The PDK used here is IHP SG13G2 with a modified .lib file: the timing, capacitance and power values were changed, while the .lef, .gds and wire RC files are unchanged. All results below are for the modified .lib, and differ from what the original PDK gives.

==> src/rtl/alu_muldiv_pkg.sv <==
// Shared types and helpers for the iterative multiply/divide unit.
package alu_muldiv_pkg;

  // Controller states.
  typedef enum logic [1:0] {
    StIdle = 2'd0,
    StCalc = 2'd1,
    StFix  = 2'd2
  } state_e;

  // Encoding of the op_div input.
  localparam logic OP_MUL = 1'b0;
  localparam logic OP_DIV = 1'b1;

  // Widest value the helper below handles; must cover the 2*WIDTH product.
  localparam int unsigned MaxWidth = 128;

  // Returns -x when neg is set, x otherwise. Called with neg = sign bit it yields the
  // two's-complement magnitude; called with a result sign it re-applies that sign.
  // Callers zero-extend into MaxWidth and truncate back: the low bits of a negation
  // do not depend on the upper bits, so this is exact at any narrower width.
  function automatic logic [MaxWidth-1:0] twos_mag(input logic [MaxWidth-1:0] x,
                                                    input logic                neg);
    return neg ? (~x + MaxWidth'(1)) : x;
  endfunction

endpackage

==> src/rtl/alu_muldiv_step.sv <==
// One iteration of the multiply/divide datapath, purely combinational.
// Accumulator layout is {upper[WIDTH:0], lower[WIDTH-1:0]}:
//   multiply: upper = running partial product, lower = remaining multiplier bits;
//   divide:   upper = partial remainder,       lower = dividend bits / quotient bits.
module alu_muldiv_step
  import alu_muldiv_pkg::*;
#(
  parameter int unsigned WIDTH = 32
) (
  input  logic [2*WIDTH:0] acc_i,
  input  logic [WIDTH-1:0] operand_i,
  input  logic             op_div_i,
  output logic [2*WIDTH:0] acc_o
);

  logic [WIDTH:0]   sum;
  logic [2*WIDTH:0] shl;
  logic [WIDTH:0]   diff;
  logic             fits;

  // Add-shift for multiply, trial-subtract-shift (restoring) for divide.
  always_comb begin
    sum  = acc_i[2*WIDTH:WIDTH] + (acc_i[0] ? {1'b0, operand_i} : '0);
    shl  = {acc_i[2*WIDTH-1:0], 1'b0};
    diff = shl[2*WIDTH:WIDTH] - {1'b0, operand_i};
    fits = (shl[2*WIDTH:WIDTH] >= {1'b0, operand_i});
    if (op_div_i == OP_MUL) begin
      // The sum never exceeds WIDTH+1 bits, so the top bit after the shift is zero.
      acc_o = {1'b0, sum, acc_i[WIDTH-1:1]};
    end else if (fits) begin
      acc_o = {diff, shl[WIDTH-1:1], 1'b1};
    end else begin
      acc_o = shl;
    end
  end

endmodule

==> src/rtl/alu_muldiv.sv <==
// Iterative multiply/divide unit owning the HI/LO registers. One result bit per clock;
// results appear in HI/LO WIDTH+1 cycles after the accepting edge, with a one-cycle done.
// WIDTH must be even, at least 4, and at most MaxWidth/2.
// Optional build macro ALU_MULDIV_HILO_WRITE_EN adds the mthi/mtlo write port
// (hi_we, lo_we, wdata); writes land only while idle with no start request.
module alu_muldiv
  import alu_muldiv_pkg::*;
#(
  parameter int unsigned WIDTH = 32
) (
  input  logic             clk,
  input  logic             reset_n,
  input  logic             start,
  input  logic             op_div,
  input  logic             sign,
  input  logic [WIDTH-1:0] a,
  input  logic [WIDTH-1:0] b,
`ifdef ALU_MULDIV_HILO_WRITE_EN
  input  logic             hi_we,
  input  logic             lo_we,
  input  logic [WIDTH-1:0] wdata,
`endif
  output logic             busy,
  output logic             done,
  output logic [WIDTH-1:0] hi,
  output logic [WIDTH-1:0] lo
);

  localparam int unsigned CntW = $clog2(WIDTH);
  localparam int unsigned AccW = 2 * WIDTH + 1;

  state_e           state_q, state_d;
  logic [CntW-1:0]  cnt_q, cnt_d;
  logic [AccW-1:0]  acc_q, acc_d, acc_step;
  logic [WIDTH-1:0] opnd_q, opnd_d;
  logic [WIDTH-1:0] a_raw_q, a_raw_d;
  logic             op_div_q, op_div_d;
  logic             neg_res_q, neg_res_d;
  logic             neg_rem_q, neg_rem_d;
  logic             div_zero_q, div_zero_d;
  logic [WIDTH-1:0] hi_q, hi_d;
  logic [WIDTH-1:0] lo_q, lo_d;
  logic             done_q, done_d;
  logic             busy_q, busy_d;

  logic [WIDTH-1:0]   a_mag, b_mag;
  logic [2*WIDTH-1:0] prod_fix;
  logic [WIDTH-1:0]   quot_fix, rem_fix;

  alu_muldiv_step #(
    .WIDTH(WIDTH)
  ) u_step (
    .acc_i    (acc_q),
    .operand_i(opnd_q),
    .op_div_i (op_div_q),
    .acc_o    (acc_step)
  );

  // Operand magnitudes at accept time and sign-corrected results at fix time.
  always_comb begin
    a_mag    = WIDTH'(twos_mag(MaxWidth'(a), sign & a[WIDTH-1]));
    b_mag    = WIDTH'(twos_mag(MaxWidth'(b), sign & b[WIDTH-1]));
    prod_fix = (2 * WIDTH)'(twos_mag(MaxWidth'(acc_q[2*WIDTH-1:0]), neg_res_q));
    quot_fix = WIDTH'(twos_mag(MaxWidth'(acc_q[WIDTH-1:0]), neg_res_q));
    rem_fix  = WIDTH'(twos_mag(MaxWidth'(acc_q[2*WIDTH-1:WIDTH]), neg_rem_q));
  end

  // Next-state logic for the controller, operand latches and HI/LO.
  always_comb begin
    state_d    = state_q;
    cnt_d      = cnt_q;
    acc_d      = acc_q;
    opnd_d     = opnd_q;
    a_raw_d    = a_raw_q;
    op_div_d   = op_div_q;
    neg_res_d  = neg_res_q;
    neg_rem_d  = neg_rem_q;
    div_zero_d = div_zero_q;
    hi_d       = hi_q;
    lo_d       = lo_q;
    done_d     = 1'b0;

    case (state_q)
      StIdle: begin
        if (start) begin
          acc_d      = {{(WIDTH + 1){1'b0}}, a_mag};
          opnd_d     = b_mag;
          a_raw_d    = a;
          op_div_d   = op_div;
          // Product and quotient share one sign rule; the remainder follows the dividend.
          neg_res_d  = sign & (a[WIDTH-1] ^ b[WIDTH-1]);
          neg_rem_d  = sign & a[WIDTH-1];
          div_zero_d = (b == '0);
          cnt_d      = '0;
          state_d    = StCalc;
        end
`ifdef ALU_MULDIV_HILO_WRITE_EN
        else begin
          if (hi_we) hi_d = wdata;
          if (lo_we) lo_d = wdata;
        end
`endif
      end
      StCalc: begin
        acc_d = acc_step;
        cnt_d = cnt_q + CntW'(1);
        if (cnt_q == CntW'(WIDTH - 1)) state_d = StFix;
      end
      StFix: begin
        if (op_div_q == OP_DIV) begin
          if (div_zero_q) begin
            // Divide by zero still runs the full latency, then reports a fixed pattern.
            lo_d = '1;
            hi_d = a_raw_q;
          end else begin
            lo_d = quot_fix;
            hi_d = rem_fix;
          end
        end else begin
          {hi_d, lo_d} = prod_fix;
        end
        done_d  = 1'b1;
        state_d = StIdle;
      end
      default: state_d = StIdle;
    endcase

    busy_d = (state_d != StIdle);
  end

  // State and output registers; reset aborts any operation in flight.
  always_ff @(posedge clk or negedge reset_n) begin
    if (!reset_n) begin
      state_q    <= StIdle;
      cnt_q      <= '0;
      acc_q      <= '0;
      opnd_q     <= '0;
      a_raw_q    <= '0;
      op_div_q   <= 1'b0;
      neg_res_q  <= 1'b0;
      neg_rem_q  <= 1'b0;
      div_zero_q <= 1'b0;
      hi_q       <= '0;
      lo_q       <= '0;
      done_q     <= 1'b0;
      busy_q     <= 1'b0;
    end else begin
      state_q    <= state_d;
      cnt_q      <= cnt_d;
      acc_q      <= acc_d;
      opnd_q     <= opnd_d;
      a_raw_q    <= a_raw_d;
      op_div_q   <= op_div_d;
      neg_res_q  <= neg_res_d;
      neg_rem_q  <= neg_rem_d;
      div_zero_q <= div_zero_d;
      hi_q       <= hi_d;
      lo_q       <= lo_d;
      done_q     <= done_d;
      busy_q     <= busy_d;
    end
  end

  assign busy = busy_q;
  assign done = done_q;
  assign hi   = hi_q;
  assign lo   = lo_q;

endmodule

==> config.mk <==
export PLATFORM = ihp-sg13g2
export DESIGN_NAME = alu_muldiv
export DESIGN_NICKNAME = d
export VERILOG_FILES = /design/src/rtl/alu_muldiv_pkg.sv /design/src/rtl/alu_muldiv_step.sv /design/src/rtl/alu_muldiv.sv
export SDC_FILE = /design/constraint.sdc
export NUM_CORES = 1
export LEC_CHECK = 0
export BUFFER_PORTS_ARGS = -buffer_cell sg13g2_buf_4
export CAP_MARGIN = 20
export CORE_ASPECT_RATIO = 1.1
export CORE_MARGIN = 25
export CORE_UTILIZATION = 42
export CTS_BUF_LIST = sg13g2_buf_4 sg13g2_buf_8 sg13g2_buf_16
export DETAILED_ROUTE_END_ITERATION = 12
export HOLD_SLACK_MARGIN = 0.15
export LIB_FILES = /design/modified/sg13g2_stdcell_typ_1p20V_25C.lib
export PLACE_DENSITY = 0.63
export SLEW_MARGIN = 20
export SYNTH_ARGS = -nofsm -noshare
export SYNTH_HDL_FRONTEND = slang
export SYNTH_SLANG_ARGS = --single-unit
==> constraint.sdc <==
create_clock -name clk -period 1.8 [get_ports clk]
set_input_delay 0.27 -clock clk [delete_from_list [all_inputs] [get_ports clk]]
set_output_delay 0.27 -clock clk [all_outputs]
set_load 0.02 [all_outputs]
==> ihp-sg13g2_excerpts/config.mk <==
# Some lines of ihp-sg13g2/config.mk
# A value set with ?= is a default, which the design's own settings replace.
export DONT_USE_CELLS += \
sg13g2_lgcp_1 \
sg13g2_sighold \
sg13g2_slgcp_1 \
sg13g2_dfrbp_2
export IO_PLACER_V ?= Metal2
export IO_PLACER_H ?= Metal3
export CORE_MARGIN ?= 17.5
export PLACE_DENSITY ?= 0.65
export MIN_ROUTING_LAYER    ?= Metal2
export MAX_ROUTING_LAYER    ?= Metal5
==> ihp-sg13g2_excerpts/tech.lef <==
# Some lines of ihp-sg13g2/lef/sg13g2_tech.lef
LAYER Metal2
  TYPE ROUTING ;
  DIRECTION VERTICAL ;
  PITCH 0.48 ;
  WIDTH 0.20 ;
END Metal2
LAYER Metal3
  TYPE ROUTING ;
  DIRECTION HORIZONTAL ;
  PITCH 0.42 ;
  WIDTH 0.20 ;
END Metal3
LAYER Metal4
  TYPE ROUTING ;
  DIRECTION VERTICAL ;
  PITCH 0.48 ;
  WIDTH 0.20 ;
END Metal4
LAYER Metal5
  TYPE ROUTING ;
  DIRECTION HORIZONTAL ;
  PITCH 0.42 ;
  WIDTH 0.20 ;
END Metal5
# Some lines of ihp-sg13g2/lef/sg13g2_stdcell.lef
SITE CoreSite
  CLASS CORE ;
  SIZE 0.48 BY 3.78 ;
END CoreSite
==> ihp-sg13g2_excerpts/setRC.tcl <==
# Some lines of ihp-sg13g2/setRC.tcl
# Resistance in kohm and capacitance in pF, per um of wire. Final timing uses extracted values instead.
set_layer_rc -layer Metal2 -resistance 2.53519E-03 -capacitance 1.69121E-04
set_layer_rc -layer Metal3 -resistance 1.54329E-03 -capacitance 1.82832E-04
set_layer_rc -layer Metal4 -resistance 6.31424E-04 -capacitance 1.66454E-04
set_layer_rc -layer Metal5 -resistance 6.84051E-04 -capacitance 8.57431E-05
set_wire_rc -signal -resistance 2.07259E-03 -capacitance 1.73072E-04
set_wire_rc -clock -resistance 2.48603E-03 -capacitance 1.44812E-04
==> ihp-sg13g2_excerpts/modified/cells.lib <==
/* modified .lib (not the original values) */
/* An excerpt, not the whole library; the values are the modified ones that the flow read. It holds,
   for a selection of cell families, the type with the most total area after synthesis of the first
   run. Some cells of the worst setup path after synthesis of the first run are included. Some of
   that path's arcs have their delay table, with only the index points near the path's slews and
   loads. Where several tables fit an arc's edges, the slowest sets its delay; tables that set no
   delay on this path are left out. Further tables are examples, with their first few index points
   only. Other cells, attributes and tables are omitted. */
/* /design/modified/sg13g2_stdcell_typ_1p20V_25C.lib (modified) */
library (sg13g2_stdcell_typ_1p20V_25C) {
  delay_model : table_lookup;
  capacitive_load_unit (1,pf);
  leakage_power_unit : "1pW";
  time_unit : "1ns";
  voltage_unit : "1V";
  nom_voltage : 1.2;
  power_lut_template (POWER_7x7ds1) {
    variable_1 : input_transition_time;
    variable_2 : total_output_net_capacitance;
  }
  lu_table_template (TIMING_DELAY_7x7ds1) {
    variable_1 : input_net_transition;
    variable_2 : total_output_net_capacitance;
  }
  power_lut_template (passive_POWER_7x1ds1) {
    variable_1 : input_transition_time;
  }
  cell (sg13g2_a21oi_1) {
    area : 9.072;
    cell_leakage_power : 180.874;
    pin (Y) {
      direction : "output";
      function : "!((A1*A2)+B1)";
    }
    pin (A1) {
      direction : "input";
      capacitance : 0.00301392;
    }
    pin (A2) {
      direction : "input";
      capacitance : 0.00304949;
    }
    pin (B1) {
      direction : "input";
      capacitance : 0.00287829;
    }
  }
  cell (sg13g2_a221oi_1) {
    area : 14.5152;
    pin (Y) {
      direction : "output";
      function : "!((A1*A2)+(B1*B2)+C1)";
      timing () {
        related_pin : "B1";
        timing_sense : negative_unate;
        timing_type : combinational;
        when : "(A1 * !A2 * B2 * !C1)";
        cell_rise (TIMING_DELAY_7x7ds1) {
          index_1 ("0.0186, 0.0966");
          index_2 ("0.001, 0.0234");
          values ( \
            "0.083029, 0.257722", \
            "0.106231, 0.283577" \
          );
        }
      }
    }
    pin (A1) {
      direction : "input";
      capacitance : 0.00296655;
    }
    pin (A2) {
      direction : "input";
      capacitance : 0.00300247;
    }
    pin (B1) {
      direction : "input";
      capacitance : 0.00292453;
    }
    pin (B2) {
      direction : "input";
      capacitance : 0.00302059;
    }
    pin (C1) {
      direction : "input";
      capacitance : 0.0028559;
    }
  }
  cell (sg13g2_and2_1) {
    area : 9.072;
    cell_leakage_power : 167.884;
    pin (X) {
      direction : "output";
      function : "(A*B)";
    }
    pin (A) {
      direction : "input";
      capacitance : 0.0022883;
    }
    pin (B) {
      direction : "input";
      capacitance : 0.00228251;
    }
  }
  cell (sg13g2_and4_1) {
    area : 14.5152;
    pin (X) {
      direction : "output";
      function : "(A*B*C*D)";
      timing () {
        related_pin : "D";
        timing_sense : positive_unate;
        timing_type : combinational;
        cell_rise (TIMING_DELAY_7x7ds1) {
          index_1 ("0.0186, 0.0966, 0.174");
          index_2 ("0.001, 0.0234, 0.039");
          values ( \
            "0.0977683, 0.15576, 0.187629", \
            "0.117333, 0.175594, 0.207374", \
            "0.131703, 0.190695, 0.222468" \
          );
        }
      }
    }
    pin (A) {
      direction : "input";
      capacitance : 0.00213279;
    }
    pin (B) {
      direction : "input";
      capacitance : 0.00224621;
    }
    pin (C) {
      direction : "input";
      capacitance : 0.00224207;
    }
    pin (D) {
      direction : "input";
      capacitance : 0.00224924;
    }
  }
  cell (sg13g2_buf_1) {
    area : 7.2576;
    cell_leakage_power : 110.317;
    pin (X) {
      direction : "output";
      function : "A";
    }
    pin (A) {
      direction : "input";
      capacitance : 0.00178808;
    }
  }
  cell (sg13g2_buf_4) {
    area : 14.5152;
    pin (X) {
      direction : "output";
      function : "A";
      timing () {
        related_pin : "A";
        timing_sense : positive_unate;
        timing_type : combinational;
        cell_fall (TIMING_DELAY_7x7ds1) {
          index_1 ("0.0186, 0.0966");
          index_2 ("0.001, 0.0936, 0.156");
          values ( \
            "0.0393401, 0.079787, 0.102097", \
            "0.0629024, 0.103985, 0.126394" \
          );
        }
      }
    }
    pin (A) {
      direction : "input";
      capacitance : 0.0029247;
    }
  }
  cell (sg13g2_dfrbpq_1) {
    area : 48.9888;
    cell_leakage_power : 428.833;
    pin (Q) {
      direction : "output";
      function : "IQ";
      timing () {
        related_pin : "CLK";
        timing_sense : non_unate;
        timing_type : rising_edge;
        cell_rise (TIMING_DELAY_7x7ds1) {
          index_1 ("0.0186, 0.0966, 0.174");
          index_2 ("0.001, 0.0234");
          values ( \
            "0.12505, 0.177245", \
            "0.155106, 0.207762", \
            "0.175642, 0.2282" \
          );
        }
      }
    }
    pin (CLK) {
      direction : "input";
      capacitance : 0.00254811;
      internal_power () {
        rise_power (passive_POWER_7x1ds1) {
          index_1 ("0.0186, 0.0966, 0.174");
          values ( \
            "0.010384, 0.0100209, 0.0100457" \
          );
        }
      }
    }
    pin (D) {
      direction : "input";
      capacitance : 0.00130605;
    }
    pin (RESET_B) {
      direction : "input";
      capacitance : 0.00467973;
    }
    ff (IQ,IQN) {
      clear : "RESET_B'";
      clocked_on : "CLK";
      next_state : "D";
    }
  }
  cell (sg13g2_inv_1) {
    area : 5.4432;
    cell_leakage_power : 59.853;
    pin (Y) {
      direction : "output";
      function : "!(A)";
      timing () {
        related_pin : "A";
        timing_sense : negative_unate;
        timing_type : combinational;
        cell_rise (TIMING_DELAY_7x7ds1) {
          index_1 ("0.0186, 0.0966");
          index_2 ("0.001, 0.0234, 0.039");
          values ( \
            "0.0156292, 0.0645216, 0.0973841", \
            "0.0302734, 0.096808, 0.13098" \
          );
        }
      }
    }
    pin (A) {
      direction : "input";
      capacitance : 0.00226529;
    }
  }
  cell (sg13g2_mux2_1) {
    area : 18.144;
    cell_leakage_power : 396.606;
    pin (X) {
      direction : "output";
      function : "(!S*A0)+(S*A1)";
      timing () {
        related_pin : "A0";
        timing_sense : positive_unate;
        timing_type : combinational;
        cell_rise (TIMING_DELAY_7x7ds1) {
          index_1 ("0.0186, 0.0966, 0.174");
          index_2 ("0.001, 0.0234, 0.039");
          values ( \
            "0.0614324, 0.116346, 0.150862", \
            "0.0890472, 0.144219, 0.178811", \
            "0.107839, 0.163705, 0.198408" \
          );
        }
      }
    }
    pin (A0) {
      direction : "input";
      capacitance : 0.00280836;
    }
    pin (A1) {
      direction : "input";
      capacitance : 0.00291346;
    }
    pin (S) {
      direction : "input";
      capacitance : 0.00510081;
    }
  }
  cell (sg13g2_nand2_1) {
    area : 7.2576;
    cell_leakage_power : 115.369;
    pin (Y) {
      direction : "output";
      function : "!(A*B)";
    }
    pin (A) {
      direction : "input";
      capacitance : 0.00265506;
    }
    pin (B) {
      direction : "input";
      capacitance : 0.00273987;
    }
  }
  cell (sg13g2_nand4_1) {
    area : 10.8864;
    pin (Y) {
      direction : "output";
      function : "!(A*B*C*D)";
      timing () {
        related_pin : "C";
        timing_sense : negative_unate;
        timing_type : combinational;
        cell_fall (TIMING_DELAY_7x7ds1) {
          index_1 ("0.0186, 0.0966");
          index_2 ("0.001, 0.0234");
          values ( \
            "0.0879006, 0.285397", \
            "0.116372, 0.318683" \
          );
        }
      }
    }
    pin (A) {
      direction : "input";
      capacitance : 0.00264135;
    }
    pin (B) {
      direction : "input";
      capacitance : 0.00276951;
    }
    pin (C) {
      direction : "input";
      capacitance : 0.00278674;
    }
    pin (D) {
      direction : "input";
      capacitance : 0.00275939;
    }
  }
  cell (sg13g2_nor2_1) {
    area : 7.2576;
    cell_leakage_power : 100.337;
    pin (Y) {
      direction : "output";
      function : "!(A+B)";
    }
    pin (A) {
      direction : "input";
      capacitance : 0.0026758;
    }
    pin (B) {
      direction : "input";
      capacitance : 0.00256877;
    }
  }
  cell (sg13g2_nor4_2) {
    area : 21.7728;
    pin (Y) {
      direction : "output";
      function : "!(A+B+C+D)";
      timing () {
        related_pin : "D";
        timing_sense : negative_unate;
        timing_type : combinational;
        cell_rise (TIMING_DELAY_7x7ds1) {
          index_1 ("0.0186, 0.0966, 0.174");
          index_2 ("0.001, 0.0468");
          values ( \
            "0.0448314, 0.244738", \
            "0.0623068, 0.263182", \
            "0.0751752, 0.282842" \
          );
        }
      }
    }
    pin (A) {
      direction : "input";
      capacitance : 0.00506781;
    }
    pin (B) {
      direction : "input";
      capacitance : 0.0050311;
    }
    pin (C) {
      direction : "input";
      capacitance : 0.00499141;
    }
    pin (D) {
      direction : "input";
      capacitance : 0.00486989;
    }
  }
  cell (sg13g2_o21ai_1) {
    area : 9.072;
    cell_leakage_power : 110.177;
    pin (Y) {
      direction : "output";
      function : "!((A1+A2)*B1)";
      timing () {
        related_pin : "A1";
        timing_sense : negative_unate;
        timing_type : combinational;
        cell_rise (TIMING_DELAY_7x7ds1) {
          index_1 ("0.0186, 0.0966, 0.174");
          index_2 ("0.001, 0.0234, 0.039");
          values ( \
            "0.0588205, 0.196792, 0.291266", \
            "0.0839065, 0.225308, 0.320031", \
            "0.100218, 0.249713, 0.344783" \
          );
        }
      }
      internal_power () {
        related_pin : "B1";
        rise_power (POWER_7x7ds1) {
          index_1 ("0.0186, 0.0966, 0.174");
          index_2 ("0.001, 0.0234");
          values ( \
            "0.00191602, 0.00249704", \
            "0.0017425, 0.00223001", \
            "0.00191025, 0.00206635" \
          );
        }
      }
    }
    pin (A1) {
      direction : "input";
      capacitance : 0.00337155;
    }
    pin (A2) {
      direction : "input";
      capacitance : 0.0033406;
    }
    pin (B1) {
      direction : "input";
      capacitance : 0.00320963;
    }
  }
  cell (sg13g2_or2_1) {
    area : 9.072;
    cell_leakage_power : 126.385;
    pin (X) {
      direction : "output";
      function : "(A+B)";
      timing () {
        related_pin : "B";
        timing_sense : positive_unate;
        timing_type : combinational;
        cell_fall (TIMING_DELAY_7x7ds1) {
          index_1 ("0.0186, 0.0966, 0.174, 0.3294");
          index_2 ("0.001, 0.0234");
          values ( \
            "0.089457, 0.156827", \
            "0.122696, 0.190966", \
            "0.146271, 0.216116", \
            "0.18066, 0.253646" \
          );
        }
      }
    }
    pin (A) {
      direction : "input";
      capacitance : 0.00232062;
    }
    pin (B) {
      direction : "input";
      capacitance : 0.00215929;
    }
  }
  cell (sg13g2_xnor2_1) {
    area : 14.5152;
    cell_leakage_power : 235.668;
    pin (Y) {
      direction : "output";
      function : "!(A^B)";
      timing () {
        related_pin : "B";
        timing_sense : positive_unate;
        timing_type : combinational;
        when : "A";
        cell_fall (TIMING_DELAY_7x7ds1) {
          index_1 ("0.0186, 0.0966");
          index_2 ("0.001, 0.0234");
          values ( \
            "0.0467609, 0.106074", \
            "0.0675727, 0.128454" \
          );
        }
      }
      internal_power () {
        related_pin : "B";
        rise_power (POWER_7x7ds1) {
          index_1 ("0.0186, 0.0966");
          index_2 ("0.001, 0.0234");
          values ( \
            "0.00604554, 0.00602042", \
            "0.00578928, 0.00590909" \
          );
        }
      }
    }
    pin (A) {
      direction : "input";
      capacitance : 0.00584666;
    }
    pin (B) {
      direction : "input";
      capacitance : 0.00529184;
    }
  }
}
Results with the modified .lib:
## The excerpt's cells in the synthesized netlist of the first run

Cells by type:

| cell | count | area (µm²) |
|---|---|---|
| dfrbpq_1 | 206 | 10,091.7 |
| o21ai_1 | 331 | 3,002.8 |
| xnor2_1 | 165 | 2,395.0 |
| nand2_1 | 304 | 2,206.3 |
| buf_1 | 251 | 1,821.7 |
| nor2_1 | 174 | 1,262.8 |
| a21oi_1 | 132 | 1,197.5 |
| mux2_1 | 41 | 743.9 |
| inv_1 | 119 | 647.7 |
| and2_1 | 54 | 489.9 |
| a221oi_1 | 33 | 479.0 |
| buf_4 | 18 | 261.3 |
| nor4_2 | 11 | 239.5 |
| or2_1 | 25 | 226.8 |
| nand4_1 | 17 | 185.1 |
| and4_1 | 7 | 101.6 |
| types not in the excerpt (21) | 534 | 5,953.0 |
| total | 2,422 | 31,305.6 |

## Worst setup path after synthesis of the first run, arc by arc

No wires, ideal clock.

- Path type: input port to flip-flop
- Arrival at the input port: 0.2700 ns

Arc by arc:

| cell | timing arc | edges | input transition (ns) | load (pF) | arc delay (ns) | arrival at the output (ns) |
|---|---|---|---|---|---|---|
| buf_2 | A to X | fall to fall | 0.0000 | 0.0196 | 0.0487 | 0.3187 |
| nor4_2 | A to Y | fall to rise | 0.0266 | 0.0073 | 0.1091 | 0.4278 |
| and4_1 | D to X | rise to rise | 0.0885 | 0.0021 | 0.1182 | 0.5459 |
| buf_2 | A to X | rise to rise | 0.0249 | 0.0078 | 0.0438 | 0.5897 |
| and4_1 | D to X | rise to rise | 0.0179 | 0.0018 | 0.0997 | 0.6894 |
| buf_1 | A to X | rise to rise | 0.0241 | 0.0084 | 0.0464 | 0.7358 |
| nand4_1 | D to Y | rise to fall | 0.0279 | 0.0094 | 0.1700 | 0.9058 |
| nor4_2 | D to Y | fall to rise | 0.1556 | 0.0078 | 0.1027 | 1.0085 |
| and4_1 | D to X | rise to rise | 0.1022 | 0.0018 | 0.1205 | 1.1290 |
| buf_1 | A to X | rise to rise | 0.0242 | 0.0079 | 0.0455 | 1.1745 |
| nand4_1 | C to Y | rise to fall | 0.0266 | 0.0047 | 0.1238 | 1.2983 |
| or2_1 | B to X | fall to fall | 0.1016 | 0.0028 | 0.1297 | 1.4280 |
| buf_4 | A to X | fall to fall | 0.0302 | 0.0130 | 0.0481 | 1.4761 |
| nor4_2 | D to Y | fall to rise | 0.0161 | 0.0047 | 0.0603 | 1.5364 |
| nor2b_1 | B_N to Y | rise to rise | 0.0734 | 0.0055 | 0.0879 | 1.6243 |
| nor2_1 | A to Y | rise to fall | 0.0466 | 0.0053 | 0.0330 | 1.6573 |
| xnor2_1 | B to Y | fall to fall | 0.0234 | 0.0029 | 0.0532 | 1.7104 |
| a221oi_1 | B1 to Y | fall to rise | 0.0258 | 0.0013 | 0.0875 | 1.7979 |

- Arrival: 1.7979 ns
- Data required time: 1.6930 ns
- Setup slack: -0.1049 ns

Results with the modified .lib:
==> metrics.md, run 1 <==
| Metric | Value |
|---|---|
| Yosys top cell by area | dfrbpq_1 |
| Metal4 Use GR | 0.4903% |
| Pwr Density | 827.9 nW/µm² |
| Antenna cell count | 0 |
| WS Path Type | input pin to flip-flop |
| Clock sink count | 206 |
| Ratio of cells with drive above 1 in the final layout | 13.16% |
| Yosys cell types | 37 |
| Total power | 31.23 mW |
| Initial Util | 42.53% |
| Clock root buffer | buf_16 |
| Syn Area/Cell | 12.93 µm² |
| Type of origin of the critical path | input pin |
| Post-Syn Instances | 2422 |
| Net Count, Synth | 2491 |
| First-pass GRT wire length | 119100 µm |
| Fmax achieved | 468.8 MHz |
| WHS | 228.5 ps |
| DR vias/cell | 6.289 |
| VDD IR max | 28650 µV |
| GP Congestion | 0.5228 |
| List of most frequent post-synthesis cells | o21ai_1 (331), nand2_1 (304), buf_1 (251), dfrbpq_1 (206), nor2_1 (174) |
| Req. time, crit path | 1740 ps |
| Io pins | 135 |
| Switching share of power | 36.49% |
| Fin crit share | 118.5% |
| Pre-antenna DRT Iters | 5 |
| Clk pin slew, worst setup/hold paths | 20 ps |
| Via count | 17970 |
| Post-synthesis register bit count | 206 |
| CTS HTree Levels | 2 |
| Leak Pwr | 2085 nW |
| Warnings from Yosys | 1 |
| Initial antenna violation count | 1 |
| All-layer global routing usage | 9.496% |
| Failing checks | setup timing |
| Final wirelength | 78370 µm |
| Number of max-cap violations | 0 |
| CTS Hold Bufs | 0 |
| Core ar. | 73620 µm² |
| Metal4 WL post-DR | 5027 µm |
| Yosys top cell area share | 32.24% |
| Critical Path AT | 2070 ps |
| Max-fanout violation count | 0 |
| Number of port buffers | 134 |
| TritonCTS clock tree | done |
| RSZ-0062 raised after global routing | true |
| Num CTS Buffers | 31 |
| Worst-path maximum fanout | 2 |
| Area grow syn2layout | 20.48% |
| Status | complete, but fails checks |
| Residual DRC | 0 |
| WL/cell | 27.43 µm |
| Final Net Count | 2925 |
| Synth top area cells | dfrbpq_1 (32%), o21ai_1 (9.6%), xnor2_1 (7.7%), nand2_1 (7.0%), buf_1 (5.8%) |
| Most frequent cell after synthesis | o21ai_1 |
| Combinational group share of total power | 55.6% |
| Reg power frac | 29.1% |
| Horiz. Die Dim | 310.3 µm |
| CTS max path bufs | 3 |
| Worst setup margin | -333.2 ps |
| Slew @ Worst Pin | 478.9 ps |
| Crit. End Element | flip-flop |
| Psw | 11.40 mW |
| Worst clock skew | 5.085 ps |
| Die Span Y | 336.4 µm |
| Fill cells | 4340 |
| Final Max Slew Viols | 0 |
| Endpoints failing setup | 44 |
| Cell-internal power | 19.83 mW |
| Metal3 WL | 35380 µm |
| Mapped cell area | 31310 µm² |
| Worst-Skew Late Latency | 150 ps |
| Hpwl dp | 63190 µm |
| Maximum number of pins on one net before global-route repair | 9 |
| DRT Metal2 WL | 37880 µm |
| ANT nets after route | 0 |
| Top_reg_cell synth | dfrbpq_1 |
| Slew HR | 80.90% |
| Metal2 Use GR | 22.79% |
| Clock share of power | 15.3% |
| Hold/Removal Path Class | flip-flop to flip-flop |
| GRT busiest layer | Metal2 |
| Global-route Metal3 utilization | 15.50% |
| Iteration-0 DRC Markers | 1055 |
| GR Overflow Total | 0 |
| Tmin final | 2133 ps |
| Die area | 104400 µm² |
| Final hold violation count | 0 |
| Seq/Total Area, Yosys | 32.24% |
| Vias in the first global route | 17550 |
| Cell row count | 75 |
| Tap Cells | 0 |
[layer usage]
layer | vias to the layer above | share of wire [%]
Metal5 | - | 0.11
Metal2 | 8139 | 48
Metal4 | 9 | 6.4
Metal1 | 9098 | -
Metal3 | 721 | 45
[cell type report]
cell class                      instances  area, µm²  area share (%)
Multi-Input combinational cell       1780      18280           48.46
Sequential cell                       206      10110           26.79
Timing Repair Buffer                  716       7169           19.00
Clock buffer                           33       1497           3.968
Inverter                              121      664.1           1.760
Clock inverter                          1      7.258         0.01924
[path summary, 6_finish.rpt]
path / start / endpoint / slack (ps) / cells past startpoint
max reg2reg: acc_q[32] / acc_q[36] / -100 / 20
min reg2reg: cnt_q[4] / cnt_q[4] / 230 / 1
max in group asynchronous: reset_n / a_raw_q[17] / 1030 / 4
min: cnt_q[4] / cnt_q[4] / 230 / 1
max: a[0] / acc_q[31] / -330 / 16
min in group asynchronous: reset_n / hi[23] / 300 / 1
[timing repair]
action                     4_1_cts  5_1_grt
setup buffers                   87       36
pin swaps                       66      105
setup endpoints to repair       47       76
resized for setup               80      127
[stage by stage]
stage	std cells	TNS, ps	setup WS, ps	instance area [µm²]	utilization, %
6_report	2857	-2569	-333.2	37720	51.24
5_1_grt	2857	-11140	-465.1	37720	51.24
4_1_cts	2843	-2252	-244.6	36840	50.04
3_5_place_dp	2723	-5935	-503.3	34210	46.47
3_3_place_gp	2723	-5569	-513.8	34210	46.47
2_1_floorplan	2422	-99.05	-44.09	31390	-
[power groups by stage]
stage / clock [mW] / sequential [mW] / combinational [mW]
finish: 4.78 / 9.10 / 17.3
global route: 4.98 / 9.29 / 19.0
CTS: 4.80 / 9.10 / 15.0
detailed placement: 0 / 9.10 / 14.6
global placement: 0 / 9.07 / 14.3
floorplan: 0 / 8.35 / 10.9
[sequential cells by signal, summed over array words and instances, names as in the netlist, 2 cells and up]
| name | count |
|---|---|
| state_q | 2 |
| opnd_q | 32 |
| hi | 32 |
| cnt_q | 5 |
| lo | 32 |
| a_raw_q | 32 |
| acc_q | 65 |
[worst max-delay path: stages]
cell and delay (ps):
buf_16 40, nor4_2 100, and4_1 130, and4_1 110, nand4_1 110, buf_2 70
nor4_2 130, and4_1 130, nand4_1 100, buf_1 70, buf_1 40, or2_1 120
nor4_2 90, nor2b_2 100, nand2b_1 70, a221oi_1 400
[layout by cell type (no fill, tap or decap), drive strengths merged, types with 86 or more instances in the layout]
| cell type | synthesis | routed |
|---|---|---|
| a21oi | 133 | 133 |
| a22oi | 98 | 98 |
| buf | 315 | 749 |
| dfrbpq | 206 | 206 |
| inv | 121 | 122 |
| nand2 | 305 | 305 |
| nor2 | 175 | 175 |
| o21ai | 331 | 331 |
| xnor2 | 165 | 165 |
| xor2 | 86 | 86 |
[logic make-up (layout without fill, tap and decap cells)]
group | after synthesis | count (layout) | synth area share (%)
AOI/OAI and AO/OA | 623 | 623 | 19.53
muxes | 41 | 41 | 2.376
DFF | 206 | 206 | 32.24
xor gates and xnor gates | 251 | 251 | 11.64
buffers and inverters | 436 | 871 | 10.50
and+or+nand+nor | 865 | 865 | 23.73
No activity file was read; power rests on OpenSTA's default activity.
==> run 2: changes to the inputs <==
SETUP_SLACK_MARGIN = 0.2   (was not set)
TNS_END_PERCENT = 10   (was not set)
Results with the modified .lib:
==> run 2 against run 1 <==
The run still ends with setup timing unresolved. Clock-buffer cell count unchanged. Sequential power barely moved. Core utilization fell by 0.86 points. Clock skew about the same. Die area is the same. Worst setup slack improved by 130 ps. Non-clock buffer count shrank 40. Sequential share of layout area grew 0.46 points. Design area decreased by 1.7%. Critical path type unchanged. Largest cell class unchanged. Largest power group unchanged.
==> metrics.md, run 2 (synthesized netlist as in run 1, its figures left out) <==
| Metric | Value |
|---|---|
| Status | complete, but fails checks |
| Clock sink count | 206 |
| Final Cell Area | 37080 µm² |
| Tap Cells | 0 |
| Hold/Removal Path Class | flip-flop to flip-flop |
| Hold path depth | 1 |
| TritonCTS clock tree | done |
| Fill cells | 4402 |
| CTS max path bufs | 3 |
| Worst setup margin | -204.1 ps |
| Initial Util | 42.53% |
| Num CTS Buffers | 31 |
| Critical R2R Capture | acc_q[62] |
| RSZ-0062 raised after global routing | true |
| Worst-path maximum fanout | 3 |
| Critical Path AT | 1960 ps |
| Total power | 30.50 mW |
| Io pins | 135 |
| DR vias/cell | 6.203 |
| Horiz. Die Dim | 310.3 µm |
| Die area | 104400 µm² |
| Die Span Y | 336.4 µm |
| Leak Pwr | 2100 nW |
| Antenna cell count | 0 |
| Hpwl dp | 62830 µm |
| Crit. End Element | flip-flop |
| All-layer global routing usage | 9.272% |
| Fin crit share | 111.3% |
| Final Max Slew Viols | 0 |
| Via count | 17480 |
| ANT nets after route | 0 |
| Worst-Skew Late Latency | 140 ps |
| R2R setup slack | -120 ps |
| Failing checks | setup timing |
| Most common cell after layout, fill and taps aside | buf_1 |
| Tmin final | 2004 ps |
| Largest Register | acc_q |
| Number of max-cap violations | 0 |
| Area grow syn2layout | 18.45% |
| Worst reg2reg startpoint | opnd_q[1] |
| Req. time, crit path | 1750 ps |
| Type of origin of the critical path | input pin |
| Commonest cells after routing, fill and taps aside | buf_1 (449), o21ai_1 (331), nand2_1 (292) |
| Core ar. | 73620 µm² |
| GP Congestion | 0.5241 |
| DP Area | 34380 µm² |
| Pre-antenna DRT Iters | 5 |
| Vias in the first global route | 17200 |
| Iteration-0 DRC Markers | 987 |
| Clk pin slew, worst setup/hold paths | 20 ps |
| Final wirelength | 76370 µm |
| Ratio of cells with drive above 1 in the final layout | 12.53% |
| Metal2 Use GR | 22.12% |
| Global-route Metal3 utilization | 15.49% |
| WS Path Type | input pin to flip-flop |
| Setup_tns | -828.5 ps |
| Final Net Count | 2885 |
| Storage element area | 10100 µm² |
| Max-fanout violation count | 0 |
| Setup Slack @ Placement | -471.9 ps |
| GR Overflow Total | 0 |
| Residual DRC | 0 |
| Area occupied by multi-input gates | 18230 µm² |
| CTS Hold Bufs | 0 |
| GRT busiest layer | Metal2 |
| Pwr Density | 822.4 nW/µm² |
| Slew HR | 83.75% |
| WL/cell | 27.11 µm |
| Metal4 Use GR | 0.1471% |
| CTS HTree Levels | 2 |
| Final hold violation count | 0 |
| First-pass GRT wire length | 116900 µm |
| Number of port buffers | 134 |
| Worst clock skew | 5.516 ps |
| Slew @ Worst Pin | 407.3 ps |
| Endpoints failing setup | 21 |
| Maximum number of pins on one net before global-route repair | 9 |
| Reg2reg path depth | 20 |
| Hold EP | cnt_q[4] |
| Max reg flops | 65 |
| Fmax achieved | 499.0 MHz |
| Hold Startpoint | cnt_q[4] |
| Cell row count | 75 |
| Clock root buffer | buf_16 |
| VDD IR max | 35260 µV |
| Initial antenna violation count | 1 |
[run 2: area by class of cell]
cell class                      instances  share of cell area [%]
Multi-Input combinational cell       1780                   49.17
Sequential cell                       206                   27.25
Timing Repair Buffer                  676                   17.75
Clock buffer                           33                   4.036
Inverter                              121                   1.786
Clock inverter                          1                 0.01957
[run 2: timing repair]
action	CTS	global route
gates resized for setup	97	57
pin swaps	97	74
setup buffers	17	21
setup endpoints to repair	76	88
[run 2: per-layer routing]
metal	up-vias	wire [µm]
Metal5	-	37
Metal2	7960	37860
Metal1	9003	-
Metal4	2	3379
Metal3	510	35090
[run 2: worst max-delay path by stage]
stage               startpoint          to  slack, ps
detailed placement        a[3]   acc_q[31]       -470
global route              a[0]   acc_q[31]       -370
global placement          a[3]   acc_q[31]       -450
floorplan                 b[0]  opnd_q[31]        -40
finish                    a[0]   acc_q[31]       -200
CTS                       a[0]   acc_q[31]       -180
[run 2: critical path, cell delays in order]
cell	delay, ps
buf_16	40
nor4_2	100
and4_1	120
and4_1	110
nand4_1	110
buf_2	70
nor4_2	60
buf_2	70
and4_1	110
nand4_1	100
buf_1	60
or2_1	120
nor4_2	90
nor2b_2	100
nand2b_1	90
a221oi_1	350
[run 2: metrics by stage]
step	hold slack, ps	std cells	utilization, %
2_1_floorplan	204.9	2422	-
3_3_place_gp	214.2	2745	46.70
3_5_place_dp	220.1	2745	46.70
4_1_cts	221.5	2796	49.80
5_1_grt	234.7	2817	50.37
6_report	223.3	2817	50.37
[run 2: power breakdown]
| group | total, mW | switching, mW | internal, mW |
|---|---|---|---|
| Combinational | 16.6 | 8.84 | 7.76 |
| Clock | 4.77 | 1.27 | 3.50 |
| Sequential | 9.12 | 1.08 | 8.04 |
==> run 3: changes to the inputs <==
CORE_MARGIN = 35   (was 25)
PLACE_DENSITY = 0.6   (was 0.63)
SYNTH_HIERARCHICAL = 1   (was not set)
clock period = 2.56 ns   (was 1.8 ns; I/O delays follow)
Results with the modified .lib:
==> run 3 against run 2 <==
Via count is 1.9% higher. Clock power decreased by 29%. Critical endpoint is now acc_q[57]. Non-clock buffer count shrank 221. Highest routed layer unchanged. The flow now finishes without violations. Design area shrank 4.9%. Final cell count shrank 6.5%. Wire length up 4.5%. Synthesized cell count fell by 0.50%. Combinational power is 41% lower.
==> metrics.md, run 3 <==
| Metric | Value |
|---|---|
| Status | complete, no violations |
| Hold/Removal Path Class | flip-flop to flip-flop |
| RSZ-0062 raised after global routing | true |
| Post-Syn Instances | 2410 |
| Post-synthesis register bit count | 206 |
| Via count | 17810 |
| Slew @ Worst Pin | 372.7 ps |
| Kind of cell adding the most delay to the critical path | compound AO/OA/AOI/OAI gates |
| Psw | 7.592 mW |
| Final Net Count | 2702 |
| Mapped cell area | 31820 µm² |
| Horiz. Die Dim | 332.4 µm |
| Most frequent cell after synthesis | o21ai_1 |
| VDD IR max | 20730 µV |
| Combinational group share of total power | 49.7% |
| Metal3 WL | 37570 µm |
| Clk pin slew, worst setup/hold paths | 20 ps |
| Cell-internal power | 12.12 mW |
| Crit. End Element | flip-flop |
| Iteration-0 DRC Markers | 1254 |
| Hpwl dp | 65090 µm |
| Clock share of power | 17.2% |
| GR Overflow Total | 0 |
| Setup Slack @ Placement | 134.8 ps |
| Antenna cell count | 0 |
| First-pass GRT wire length | 120000 µm |
| Worst-Skew Late Latency | 150 ps |
| Vias in the first global route | 17080 |
| Type of origin of the critical path | flip-flop |
| Critical Path AT | 2320 ps |
| WL/cell | 30.31 µm |
| Req. time, crit path | 2620 ps |
| Fill cells | 4514 |
| All-layer global routing usage | 8.399% |
| Area occupied by multi-input gates | 18550 µm² |
| Leak Pwr | 2194 nW |
| GP Congestion | 0.5253 |
| Most common cell after layout, fill and taps aside | buf_1 |
| Ratio of cells with drive above 1 in the final layout | 8.087% |
| Initial Util | 42.82% |
| Num CTS Buffers | 31 |
| Synth top area cells | dfrbpq_1 (32%), o21ai_1 (7.8%), xnor2_1 (6.9%), nand2_1 (5.6%), buf_1 (5.1%) |
| Fin cells | 2634 |
| Yosys cell types | 40 |
| ANT nets after route | 0 |
| Largest Register | acc_q |
| Seq/Total Area, Yosys | 31.72% |
| Pre-antenna DRT Iters | 5 |
| Max stage delay on crit path | 220 ps |
| CTS Hold Bufs | 0 |
| Cell row count | 75 |
| Residual DRC | 0 |
| WS Path Type | flip-flop to flip-flop |
| Syn Area/Cell | 13.20 µm² |
| TritonCTS clock tree | done |
| Clock root buffer | buf_16 |
| Worst clock skew | 5.300 ps |
| Buf+Inv Stages, Crit Path | 6 |
| Die Span Y | 358.7 µm |
| Setup_tns | 0 ps |
| Cells after DPL | 2571 |
| DRT Metal2 WL | 38040 µm |
| Io pins | 135 |
| Core ar. | 74300 µm² |
| Net Count, Synth | 2479 |
| DP Area | 33510 µm² |
| List of most frequent post-synthesis cells | o21ai_1 (274), nand2_1 (245), buf_1 (225), dfrbpq_1 (206), nor2_1 (169) |
| Area grow syn2layout | 10.86% |
| Tap Cells | 0 |
| Metal4 WL post-DR | 4108 µm |
| Storage element area | 10090 µm² |
| Worst-path cell with the longest stage delay | a221oi_1 |
| Max reg flops | 65 |
| Worst-path cell chain | nand2b_2 > nand4_1 > buf_1 > a221oi_1 > buf_2 > nand2_1 > a21oi_2 > o21ai_1 > a221oi_1 > buf_1 > nor4_2 > nor3_2 > o21ai_1 > buf_2 > buf_1 > a21oi_2 > a21oi_2 > or3_1 > nand3_1 > xnor2_1 > a21oi_2 > a22oi_1 > inv_1 |
| Warnings from Yosys | 4 |
| Endpoints failing setup | 0 |
| Final core occ | 47.47% |
| Fin crit share | 88.31% |
| CTS HTree Levels | 2 |
| Commonest cells after routing, fill and taps aside | buf_1 (306), o21ai_1 (274), nand2_1 (245) |
| Slew HR | 85.14% |
| Maximum number of pins on one net before global-route repair | 9 |
| Switching share of power | 38.52% |
| Final Max Slew Viols | 0 |
| Yosys top cell by area | dfrbpq_1 |
| Number of port buffers | 134 |
| Max-fanout violation count | 0 |
| Clock sink count | 206 |
| Final Cell Area | 35270 µm² |
| DR vias/cell | 6.760 |
| Worst setup margin | 299.1 ps |
| Final wirelength | 79820 µm |
| Top_reg_cell synth | dfrbpq_1 |
| Crit-path most repeated cell | a21oi_2 |
| Yosys top cell area share | 31.72% |
| Final hold violation count | 0 |
| Tmin final | 2261 ps |
| Reg power frac | 33.0% |
| Die area | 119200 µm² |
| Pwr Density | 558.8 nW/µm² |
| Number of max-cap violations | 0 |
| Initial antenna violation count | 0 |
| CTS max path bufs | 3 |
| Fmax achieved | 442.3 MHz |
| Worst-path maximum fanout | 5 |
## run 3: cell types whose count changed after synthesis, sizes merged, moves of 14 or more
cell,previous run,this run
buf,315,265
xnor2,165,151
a22oi,98,128
nand3,51,80
and2,54,37
nand2,305,246
inv,121,149
a21oi,133,165
o21ai,331,274
nand4,17,33
mux2,41,73
nor3,51,70
## run 3: cell families after synthesis
kind of cell,share of synthesized area (%)
and+or+nand+nor,23.14
AOI/OAI and AO/OA,19.95
buffers and inverters,10.07
xor gates and xnor gates,10.95
DFF,31.72
muxes,4.163
## run 3: area by class of cell
cell class / count / share of cell area [%]
Clock buffer: 33 / 4.244
Clock inverter: 1 / 0.02058
Inverter: 149 / 2.335
Multi-Input combinational cell: 1790 / 52.59
Sequential cell: 206 / 28.61
Timing Repair Buffer: 455 / 12.20
## run 3: path summary, 6_finish.rpt
kind                            start         end  slack [ps]  cells after the start
min in group asynchronous     reset_n       lo[0]         410                      1
setup / recovery           opnd_q[11]   acc_q[57]         300                     23
hold / removal                 lo[16]      lo[16]         230                      2
max in group asynchronous     reset_n  opnd_q[20]        1490                      6
hold reg to reg                lo[16]      lo[16]         230                      2
setup reg to reg           opnd_q[11]   acc_q[57]         300                     23
## run 3: per-stage QoR
stage	hold WS (ps)	power, mW
after floorplan	213.3	13.89
after global placement	220.1	15.74
after detailed placement	227.7	15.91
after CTS	231.8	19.36
after global routing	240.0	21.01
final	229.6	19.71
## run 3: worst register-to-register path: stages (launching register included)
cell	delay, ps
dfrbpq_1	180
nand2b_2	140
nand4_1	110
buf_1	70
a221oi_1	70
buf_2	80
nand2_1	90
a21oi_2	120
o21ai_1	120
a221oi_1	220
buf_1	80
nor4_2	30
nor3_2	110
o21ai_1	80
buf_2	60
buf_1	50
a21oi_2	90
a21oi_2	70
or3_1	150
nand3_1	60
xnor2_1	70
a21oi_2	60
a22oi_1	70
inv_1	30
## run 3: power by group through the flow
| stage | clock network, mW | logic [mW] | registers [mW] |
|---|---|---|---|
| 2_1_floorplan | 0 | 7.94 | 5.95 |
| 3_3_place_gp | 0 | 9.25 | 6.50 |
| 3_5_place_dp | 0 | 9.38 | 6.53 |
| 4_1_cts | 3.40 | 9.44 | 6.52 |
| 5_1_grt | 3.53 | 10.8 | 6.64 |
| 6_report | 3.39 | 9.81 | 6.51 |
## run 3: what timing repair did
| item | CTS | global route |
|---|---|---|
| endpoints found under the setup margin | 18 | 30 |
| resized for setup | 0 | 4 |
| hold endpoints to repair | 0 | 0 |
| pin swaps | 1 | 14 |
| setup buffers | 2 | 27 |
## run 3: per-layer routing
layer / part of all wire, % / GRT usage [%] / up-vias
Metal1: - / - / 8821
Metal2: 48 / 19.69 / 8299
Metal3: 47 / 14.35 / 674
Metal4: 5.1 / 0.07428 / 12
Metal5: 0.13 / 0 / -
